==> src/rtl/violation_alert_scheduler.sv <==
// ---------------------------------------------------------------------------
// violation_alert_scheduler: round-robin merge of violation codes into 3-byte
// serial alert frames. Optional macro ALERT_MERGE_CNT_EN. Rev 1.0
// ---------------------------------------------------------------------------
`timescale 1ns/1ps
`default_nettype none

module violation_alert_scheduler #(
  parameter int NUM_SRC = 4,
  parameter int MCNT_W  = 8
) (
  input  logic                   clk,
  input  logic                   rst,
  input  logic [NUM_SRC-1:0]     evt_valid,
  input  logic [2*NUM_SRC-1:0]   evt_code,
  output logic [7:0]             tx_data,
  output logic                   tx_valid,
  input  logic                   tx_ready,
  output logic                   busy,
  output logic [NUM_SRC-1:0]     pending,
  output logic [MCNT_W-1:0]      merge_cnt
);

  localparam int ID_W = (NUM_SRC > 1) ? $clog2(NUM_SRC) : 1;

  typedef enum logic [1:0] {
    S_IDLE = 2'd0,
    S_TYPE = 2'd1,
    S_ID   = 2'd2,
    S_EOL  = 2'd3
  } state_t;

  state_t               state_q, state_d;
  logic [NUM_SRC-1:0]   pending_q, pending_d;
  logic [2*NUM_SRC-1:0] code_q, code_d;
  logic [ID_W-1:0]      last_grant_q, last_grant_d;
  logic [ID_W-1:0]      src_id_q, src_id_d;
  logic [1:0]           frame_code_q, frame_code_d;

  logic                 grant_found;
  logic [ID_W-1:0]      grant_idx;
  logic                 grant_fire;
  logic [NUM_SRC-1:0]   evt_hit;
  logic [NUM_SRC-1:0]   granted_oh;

  // Search starts one past the last winner so every source gets its turn.
  always_comb begin
    int idx;
    grant_found = 1'b0;
    grant_idx   = '0;
    idx         = 0;
    for (int off = 1; off <= NUM_SRC; off++) begin
      idx = (int'(last_grant_q) + off) % NUM_SRC;
      if (!grant_found && pending_q[ID_W'(idx)]) begin
        grant_found = 1'b1;
        grant_idx   = ID_W'(idx);
      end
    end
  end

  assign grant_fire = (state_q == S_IDLE) && grant_found;

  always_comb begin
    evt_hit    = '0;
    granted_oh = '0;
    for (int i = 0; i < NUM_SRC; i++) begin
      evt_hit[i]    = evt_valid[i] && (evt_code[2*i +: 2] != 2'b00);
      granted_oh[i] = grant_fire && (grant_idx == ID_W'(i));
    end
  end

  // A source granted this cycle hands its old code to the frame; a new event
  // in the same cycle starts a fresh entry instead of merging.
  always_comb begin
    pending_d = pending_q;
    code_d    = code_q;
    for (int i = 0; i < NUM_SRC; i++) begin
      if (granted_oh[i]) begin
        pending_d[i]      = evt_hit[i];
        code_d[2*i +: 2]  = evt_hit[i] ? evt_code[2*i +: 2] : 2'b00;
      end else if (evt_hit[i]) begin
        pending_d[i]      = 1'b1;
        code_d[2*i +: 2]  = pending_q[i] ? (code_q[2*i +: 2] | evt_code[2*i +: 2])
                                         : evt_code[2*i +: 2];
      end
    end
  end

  always_comb begin
    state_d      = state_q;
    src_id_d     = src_id_q;
    frame_code_d = frame_code_q;
    last_grant_d = last_grant_q;
    case (state_q)
      S_IDLE: begin
        if (grant_found) begin
          state_d      = S_TYPE;
          src_id_d     = grant_idx;
          frame_code_d = code_q[{grant_idx, 1'b0} +: 2];
          last_grant_d = grant_idx;
        end
      end
      S_TYPE:  if (tx_ready) state_d = S_ID;
      S_ID:    if (tx_ready) state_d = S_EOL;
      S_EOL:   if (tx_ready) state_d = S_IDLE;
      default: state_d = S_IDLE;
    endcase
  end

  always_ff @(posedge clk) begin
    if (rst) begin
      state_q      <= S_IDLE;
      pending_q    <= '0;
      code_q       <= '0;
      last_grant_q <= ID_W'(NUM_SRC - 1);
      src_id_q     <= '0;
      frame_code_q <= 2'b00;
    end else begin
      state_q      <= state_d;
      pending_q    <= pending_d;
      code_q       <= code_d;
      last_grant_q <= last_grant_d;
      src_id_q     <= src_id_d;
      frame_code_q <= frame_code_d;
    end
  end

  always_comb begin
    tx_data = 8'h00;
    case (state_q)
      S_TYPE: begin
        case (frame_code_q)
          2'b01:   tx_data = 8'h52;
          2'b10:   tx_data = 8'h50;
          2'b11:   tx_data = 8'h42;
          default: tx_data = 8'h00;
        endcase
      end
      S_ID:    tx_data = 8'h30 + 8'(src_id_q);
      S_EOL:   tx_data = 8'h0A;
      default: tx_data = 8'h00;
    endcase
  end

  assign tx_valid = (state_q != S_IDLE);
  assign busy     = (|pending_q) || (state_q != S_IDLE);
  assign pending  = pending_q;

`ifdef ALERT_MERGE_CNT_EN
  localparam logic [31:0] MCNT_MAX = (MCNT_W >= 32) ? 32'hFFFF_FFFF
                                                    : ((32'd1 << MCNT_W) - 32'd1);

  logic [MCNT_W-1:0] merge_cnt_q, merge_cnt_d;
  logic [31:0]       merge_num;
  logic [31:0]       mcnt_sum;

  always_comb begin
    merge_num = 32'd0;
    for (int i = 0; i < NUM_SRC; i++) begin
      if (evt_hit[i] && pending_q[i] && !granted_oh[i]) merge_num = merge_num + 32'd1;
    end
    mcnt_sum    = 32'(merge_cnt_q) + merge_num;
    merge_cnt_d = (mcnt_sum > MCNT_MAX) ? {MCNT_W{1'b1}} : mcnt_sum[MCNT_W-1:0];
  end

  always_ff @(posedge clk) begin
    if (rst) merge_cnt_q <= '0;
    else     merge_cnt_q <= merge_cnt_d;
  end

  assign merge_cnt = merge_cnt_q;
`else
  assign merge_cnt = '0;
`endif

endmodule

`default_nettype wire
==> config.mk <==
export PLATFORM = ihp-sg13g2
export DESIGN_NAME = violation_alert_scheduler
export DESIGN_NICKNAME = d
export VERILOG_FILES = /design/src/rtl/violation_alert_scheduler.sv
export SDC_FILE = /design/constraint.sdc
export NUM_CORES = 1
export LEC_CHECK = 0
export ABC_AREA = 1
export BUFFER_PORTS_ARGS = -buffer_cell sg13g2_buf_2
export CORE_MARGIN = 18
export CORE_UTILIZATION = 55
export DETAILED_ROUTE_END_ITERATION = 12
export PLACE_DENSITY = 0.79
export SLEW_MARGIN = 20
export SYNTH_ARGS = -nofsm -noshare
export SYNTH_HDL_FRONTEND = slang
export SYNTH_SLANG_ARGS = --single-unit
==> constraint.sdc <==
create_clock -name clk -period 1.5 [get_ports clk]
set_input_delay 0.15 -clock clk [delete_from_list [all_inputs] [get_ports clk]]
set_output_delay 0.15 -clock clk [all_outputs]
set_load 0.02 [all_outputs]
==> metrics.log, run 1 <==
INFO  metric buffers_from_clock_root_to_sink_at_most = 2
INFO  metric r2r_cells = 11
INFO  metric multi_input_comb_area = 0.00141 mm^2
INFO  metric finalPower = 2150 uW
INFO  metric detailroute.via_count = 1403
INFO  metric drt-total-wl = 4850 um
INFO  metric tightest_slew_margin_relative_to_the_limit = 92.1%
INFO  metric netlist_top_cells_area = sg13g2_dfrbpq_1 37%, sg13g2_nand2_1 14%, sg13g2_nand2_2 7.3%, sg13g2_a21oi_1 6.8%, sg13g2_nand3_1 5.7%
INFO  metric cts_buffers = 5
INFO  metric cts_hold_repair.buffers = 0
INFO  metric cp_data_arrival_time = 1450 ps
INFO  metric grt_remaining_overflow = 0
INFO  metric post-synth-top-count-cell = sg13g2_nand2_1
INFO  metric synth_top_area_share = 36.5%
INFO  metric core_area = 0.00474 mm^2
INFO  metric number_of_top_level_design_ports = 37
INFO  metric min_period = 1380 ps
INFO  metric number_of_antenna_violations_at_the_first_check_in_global_routing = 0
INFO  metric synth-seq-area-share = 36.5%
INFO  metric synth_seq_cells = 20
INFO  metric n_antenna_cell = 0
INFO  metric timing.fmax = 722 MHz
INFO  metric synthToLayoutAreaGrowth = 18.9%
INFO  metric first_global_vias = 1414
INFO  metric detailedPlacementHpwl = 3940 um
INFO  metric timing.max_cap.violations = 0
INFO  metric portBuffers = 26
INFO  metric worst_clock_skew = 2.53 ps
INFO  metric timing_worst_setup_path_type = flip-flop to flip-flop
INFO  metric floorplan.die.width = 106 um
INFO  metric route.detailed.wl_per_inst = 17.5 um
INFO  metric power-per-cell-area = 673 mW/mm^2
INFO  metric final_layout_size_suffix_gt1_share = 25.9%
INFO  metric drt_iter0_markers = 68
INFO  metric most_used_dff_post_synth = sg13g2_dfrbpq_1
INFO  metric cts_h_tree_depth = 2
INFO  metric run_status = finished, final reports clean
INFO  metric synth_area_per_cell = 12.4 um^2
INFO  metric report.final.slew_viol_count = 0
INFO  metric critical_path.slowest_cell = sg13g2_dfrbpq_2
INFO  metric cts.clk_slew.worst_paths = 40 ps
INFO  metric vdd_ir_drop_max = 5.59 mV
INFO  metric synthDominantAreaCellType = sg13g2_dfrbpq_1
INFO  metric route.detailed.vias_per_inst = 5.05
INFO  metric drtAntennaViolNets = 0
INFO  metric p_leak = 0.108 uW
INFO  metric taps = 0
INFO  metric worst_path_largest_cell_delay = 220 ps
INFO  metric cts_tree = done
INFO  metric die_y = 106 um
INFO  metric whs = 83.7 ps
INFO  metric design.die.area = 0.0112 mm^2
INFO  metric grt_start_max_net_pins = 9
INFO  metric worstReg2RegEnd = code_q[6]$_SDFFE_PP0P_
INFO  metric grt_usage = 6.50%
INFO  metric hold_viol_final = 0
INFO  metric global_route_wire_length_before_repair = 7980 um
INFO  metric final_min_period_over_clock_period = 92.3%
INFO  metric fill_cells = 265
INFO  metric tightestPinTransition = 198 ps
INFO  metric post_synth_instance_area = 0.00268 mm^2
INFO  metric setup-violations-final = 0
INFO  metric core_occupancy_in_the_finished_layout = 67.4%
INFO  metric clock-root-buffer = sg13g2_buf_4
INFO  metric fin_nets = 295
INFO  metric gp_congestion = 0.498
INFO  metric clkLatencyLatePin = 190 ps
INFO  metric timing.rr.start = last_grant_q[0]$_SDFFE_PP1P_
INFO  metric numClockSinks = 20
INFO  metric hold_class = input port to flip-flop
INFO  metric r2r_setup_slack = 120 ps
INFO  metric timing.critical_path.to_type = flip-flop
INFO  metric number_of_max_fanout_violations_in_the_final_report = 0
INFO  metric seqCellArea = 982 um^2
INFO  metric min_to = code_q[3]$_SDFFE_PP0P_
INFO  metric pre_antenna_drt_iters = 4
INFO  metric yosysUniqueCellTypes = 24
INFO  metric crit_fanout = 5
INFO  metric synthCells = 217
INFO  metric critical_path_required = 1560 ps
INFO  metric cp_cell_sequence = buf_4 > xnor2_1 > nand2_2 > nand2_1 > nand2_2 > nor2_2 > nor2_2 > buf_1 > a21oi_1 > nand2_1 > a21oi_1
INFO  metric crit_path_start = last_grant_q[0]$_SDFFE_PP1P_
INFO  metric worst_hold_startpoint = rst
INFO  metric worstHoldPathCells = 2
INFO  metric setup.worst_path.start_class = flip-flop
INFO  metric rows = 18
INFO  metric floorplan.initialDensity = 56.7%
INFO  metric drt_drc_violations_left = 0
INFO  metric synth.yosys.warnings = 1
INFO  metric synth_common_cells = 51 x sg13g2_nand2_1, 24 x sg13g2_inv_1, 20 x sg13g2_a21oi_1, 20 x sg13g2_dfrbpq_1, 18 x sg13g2_nand2_2
## layout make-up
type / instances / share of cell area, %
clock buffer: 5 / 2.28
timing repair buffer: 41 / 11.1
inverter: 27 / 4.78
tie: 30 / 6.83
multi-input combinational: 155 / 44.3
sequential: 20 / 30.8
## repair_timing
item	4_1_cts	5_1_grt
setup endpoints to repair	0	12
gates resized for setup	0	4
setup buffers	0	8
## worst max-delay path, delay by kind of cell, from the launching register on
family	cells	cell delay (ps)
AO/OA/AOI/OAI	2	180
buffers and inverters	2	200
AND/OR/NAND/NOR	6	520
flip-flops	1	220
XOR/XNOR	1	140
## routing by layer
metal	global-route usage (%)	share of wire, %	wire length [um]
Metal3	9.37	38	1860
Metal2	17.7	59	2880
Metal4	0	2.4	115
Metal5	0	0	0
## worst max-delay path by stage
stage,slack [ps],cells past startpoint,end
floorplan,250,14,code_q[3]$_SDFFE_PP0P_
global placement,60,13,code_q[0]$_SDFFE_PP0P_
detailed placement,40,13,code_q[0]$_SDFFE_PP0P_
CTS,20,13,code_q[0]$_SDFFE_PP0P_
global route,-20,13,code_q[1]$_SDFFE_PP0P_
finish,120,11,code_q[6]$_SDFFE_PP0P_
## layout by cell type (no fill, tap or decap), types with 3 or more instances in the layout
master           count
sg13g2_a21oi_1      20
sg13g2_a21oi_2       5
sg13g2_buf_1        13
sg13g2_buf_2        27
sg13g2_buf_4         6
sg13g2_dfrbpq_1     19
sg13g2_inv_1        24
sg13g2_inv_2         3
sg13g2_nand2_1      50
sg13g2_nand2_2      19
sg13g2_nand2b_1     12
sg13g2_nand3_1      17
sg13g2_nor2_1        6
sg13g2_nor2_2       10
sg13g2_o21ai_1       8
sg13g2_tiehi        20
sg13g2_tielo        10
## report_power, final
part / switching [uW] / internal (uW)
sequential: 72.6 / 865
combinational: 617 / 354
clock: 117 / 122
## flip-flops by register name, summed over array words and instances (netlist names)
name          cells
state_q           2
code_q            8
pending           4
last_grant_q      2
frame_code_q      2
src_id_q          2
## kinds of logic (layout without fill, tap and decap cells)
kind of cell / after synthesis / in the layout / synth area share (%)
xor+xnor: 2 / 2 / 1.08
buf+inv: 40 / 73 / 10.6
simple gates: 120 / 120 / 39.1
flops: 20 / 20 / 36.5
other cells: 2 / 30 / 0.541
compound gates: 33 / 33 / 12.2
## stage by stage
step                setup TNS [ps]  worst slack [ps]  cells  cell area, um^2
global placement                 0              62.5    265             3040
finish                           0               116    278             3190
floorplan                        0               253    245             2890
detailed placement               0              36.5    265             3040
CTS                              0              23.2    270             3120
global route                 -17.2             -17.2    278             3190
(Power assumes the default switching activity.)
==> inputs of run 2 (changes only) <==
- CORE_MARGIN: 18 -> 22
- REMOVE_ABC_BUFFERS: default -> 1
==> metrics.log, run 2 (same netlist as run 1, synthesis figures left out) <==
INFO  metric drt_iter0_markers = 63
INFO  metric multi_input_comb_area = 0.00141 mm^2
INFO  metric portBuffers = 26
INFO  metric final_layout_size_suffix_gt1_share = 26.2%
INFO  metric setup-violations-final = 0
INFO  metric finalPower = 2250 uW
INFO  metric tightestPinTransition = 205 ps
INFO  metric hold_class = input port to flip-flop
INFO  metric cts_hold_repair.buffers = 0
INFO  metric drt_drc_violations_left = 0
INFO  metric detailedPlacementHpwl = 4030 um
INFO  metric timing.critical_path.mode_cell = sg13g2_nor2_2
INFO  metric timing.critical_path.depth = 12
INFO  metric total_switching_power = 832 uW
INFO  metric floorplan.die.width = 114 um
INFO  metric grt_start_max_net_pins = 9
INFO  metric fin_nets = 303
INFO  metric pre_antenna_drt_iters = 4
INFO  metric design.die.area = 0.0130 mm^2
INFO  metric number_of_antenna_violations_at_the_first_check_in_global_routing = 0
INFO  metric cts_buffers = 5
INFO  metric max_reg_flops = 8
INFO  metric clkLatencyLatePin = 180 ps
INFO  metric cell_internal_pwr = 1420 uW
INFO  metric cts_h_tree_depth = 2
INFO  metric cts_tree = done
INFO  metric numClockSinks = 20
INFO  metric worstHoldPathCells = 2
INFO  metric clkPwrFrac = 10.4%
INFO  metric max_flop_register = code_q
INFO  metric core_area = 0.00474 mm^2
INFO  metric drt-total-wl = 4990 um
INFO  metric timing_worst_setup_path_type = flip-flop to flip-flop
INFO  metric first_global_vias = 1323
INFO  metric timing.max_cap.violations = 0
INFO  metric cp_cell_sequence = buf_2 > xnor2_1 > buf_1 > nand3_1 > nor2_2 > nor2_2 > nor2_2 > nand2_2 > nand2b_1 > nand2b_1 > nand2_1 > a21oi_1
INFO  metric seqPwrFrac = 41.7%
INFO  metric rows = 18
INFO  metric floorplan.initialDensity = 56.7%
INFO  metric final_min_period_over_clock_period = 93.5%
INFO  metric clock-root-buffer = sg13g2_buf_4
INFO  metric seqCellArea = 983 um^2
INFO  metric share_comb_of_total_power = 47.9%
INFO  metric grt_remaining_overflow = 0
INFO  metric timing.fmax = 713 MHz
INFO  metric place_area = 0.00303 mm^2
INFO  metric route.detailed.wl_per_inst = 17.5 um
INFO  metric p_leak = 0.104 uW
INFO  metric cpLargestDelayFamily = simple AND/OR/NAND/NOR gates
INFO  metric vdd_ir_drop_max = 6.62 mV
INFO  metric min_period = 1400 ps
INFO  metric wire_length_the_detailed_router_placed_on_metal2 = 2840 um
INFO  metric grt_usage = 5.52%
INFO  metric r2r_cells = 12
INFO  metric run_status = finished, final reports clean
INFO  metric cts.clk_slew.worst_paths = 40 ps
INFO  metric critical_path.slowest_cell = sg13g2_dfrbpq_2
INFO  metric metal3WireLength = 1980 um
INFO  metric global_route_wire_length_before_repair = 7880 um
INFO  metric crit_fanout = 6
INFO  metric cp_num_buf_inv = 2
INFO  metric setup.worst_path.start_class = flip-flop
INFO  metric switching_share = 37.0%
INFO  metric most-common-layout-cells = 50 x sg13g2_nand2_1, 27 x sg13g2_buf_2, 24 x sg13g2_inv_1
INFO  metric drtAntennaViolNets = 0
INFO  metric fin_area = 0.00328 mm^2
INFO  metric tightest_slew_margin_relative_to_the_limit = 91.8%
INFO  metric n_antenna_cell = 0
INFO  metric synthToLayoutAreaGrowth = 22.1%
INFO  metric place_inst = 263
INFO  metric critical_path_required = 1560 ps
INFO  metric route.detailed.vias_per_inst = 4.90
INFO  metric hold_viol_final = 0
INFO  metric core_occupancy_in_the_finished_layout = 69.2%
INFO  metric cp_data_arrival_time = 1460 ps
INFO  metric taps = 0
INFO  metric report.final.slew_viol_count = 0
INFO  metric layoutNonFillerInstCount = 286
INFO  metric timing.critical_path.to_type = flip-flop
INFO  metric number_of_top_level_design_ports = 37
INFO  metric route.metal4.wl = 172 um
INFO  metric fill_cells = 262
INFO  metric power-per-cell-area = 687 mW/mm^2
INFO  metric worst_clock_skew = 3.81 ps
INFO  metric buffers_from_clock_root_to_sink_at_most = 2
INFO  metric most_common_library_cell_in_the_layout_ignoring_fill_and_taps = sg13g2_nand2_1
INFO  metric worst_path_largest_cell_delay = 240 ps
INFO  metric die_y = 114 um
INFO  metric gp_congestion = 0.505
INFO  metric detailroute.via_count = 1402
INFO  metric number_of_max_fanout_violations_in_the_final_report = 0
-- run 2: cell types whose count changed in the layout (fill, tap and decap cells not counted) --
| cell | before | now |
|---|---|---|
| sg13g2_buf_1 | 13 | 19 |
| sg13g2_buf_4 | 6 | 7 |
| sg13g2_buf_8 | 0 | 1 |
| sg13g2_dfrbpq_1 | 19 | 18 |
| sg13g2_dfrbpq_2 | 1 | 2 |
| sg13g2_inv_2 | 3 | 2 |
| sg13g2_inv_4 | 0 | 1 |
-- run 2: metal layers --
| metal | vias up | global-route usage [%] | share of wire (%) |
|---|---|---|---|
| Metal5 | - | 0 | 0 |
| Metal4 | 0 | 0 | 3.4 |
| Metal3 | 21 | 7.92 | 40 |
| Metal2 | 583 | 15.2 | 57 |
| Metal1 | 798 | - | - |
-- run 2: worst paths after layout --
path | slack (ps) | from | end
min reg2reg | 310 | src_id_q[1]$_SDFFE_PP0P_ | src_id_q[1]$_SDFFE_PP0P_
max reg2reg | 100 | last_grant_q[0]$_SDFFE_PP1P_ | code_q[7]$_SDFFE_PP0P_
max | 100 | last_grant_q[0]$_SDFFE_PP1P_ | code_q[7]$_SDFFE_PP0P_
min | 140 | rst | src_id_q[1]$_SDFFE_PP0P_
-- run 2: stage by stage --
step | hold WS [ps] | setup slack [ps] | setup TNS (ps)
floorplan | 200 | 164 | 0
global placement | 295 | 58.5 | 0
detailed placement | 300 | 9.74 | 0
CTS | 133 | 13.3 | 0
global route | 145 | -34.4 | -76.4
finish | 136 | 97.4 | 0
-- run 2: power groups by stage --
stage	Combinational [uW]	Clock, uW	Sequential, uW
CTS	924	238	936
detailed placement	893	0	944
global route	1210	253	952
finish	1080	233	939
floorplan	661	0	941
global placement	880	0	941
-- run 2: area by class of cell --
| cell class | count | share of cell area, % |
|---|---|---|
| Sequential cell | 20 | 30.0 |
| Inverter | 27 | 4.76 |
| Multi-Input combinational cell | 155 | 43.1 |
| Clock buffer | 5 | 2.21 |
| Timing Repair Buffer | 49 | 13.3 |
| Tie cell | 30 | 6.64 |
-- run 2: what timing repair did --
item / CTS / global route
resized for setup: 0 / 9
setup endpoints to repair: 4 / 12
pin swaps: 2 / 10
setup buffers: 2 / 16
endpoints found under the hold margin: 0 / 0
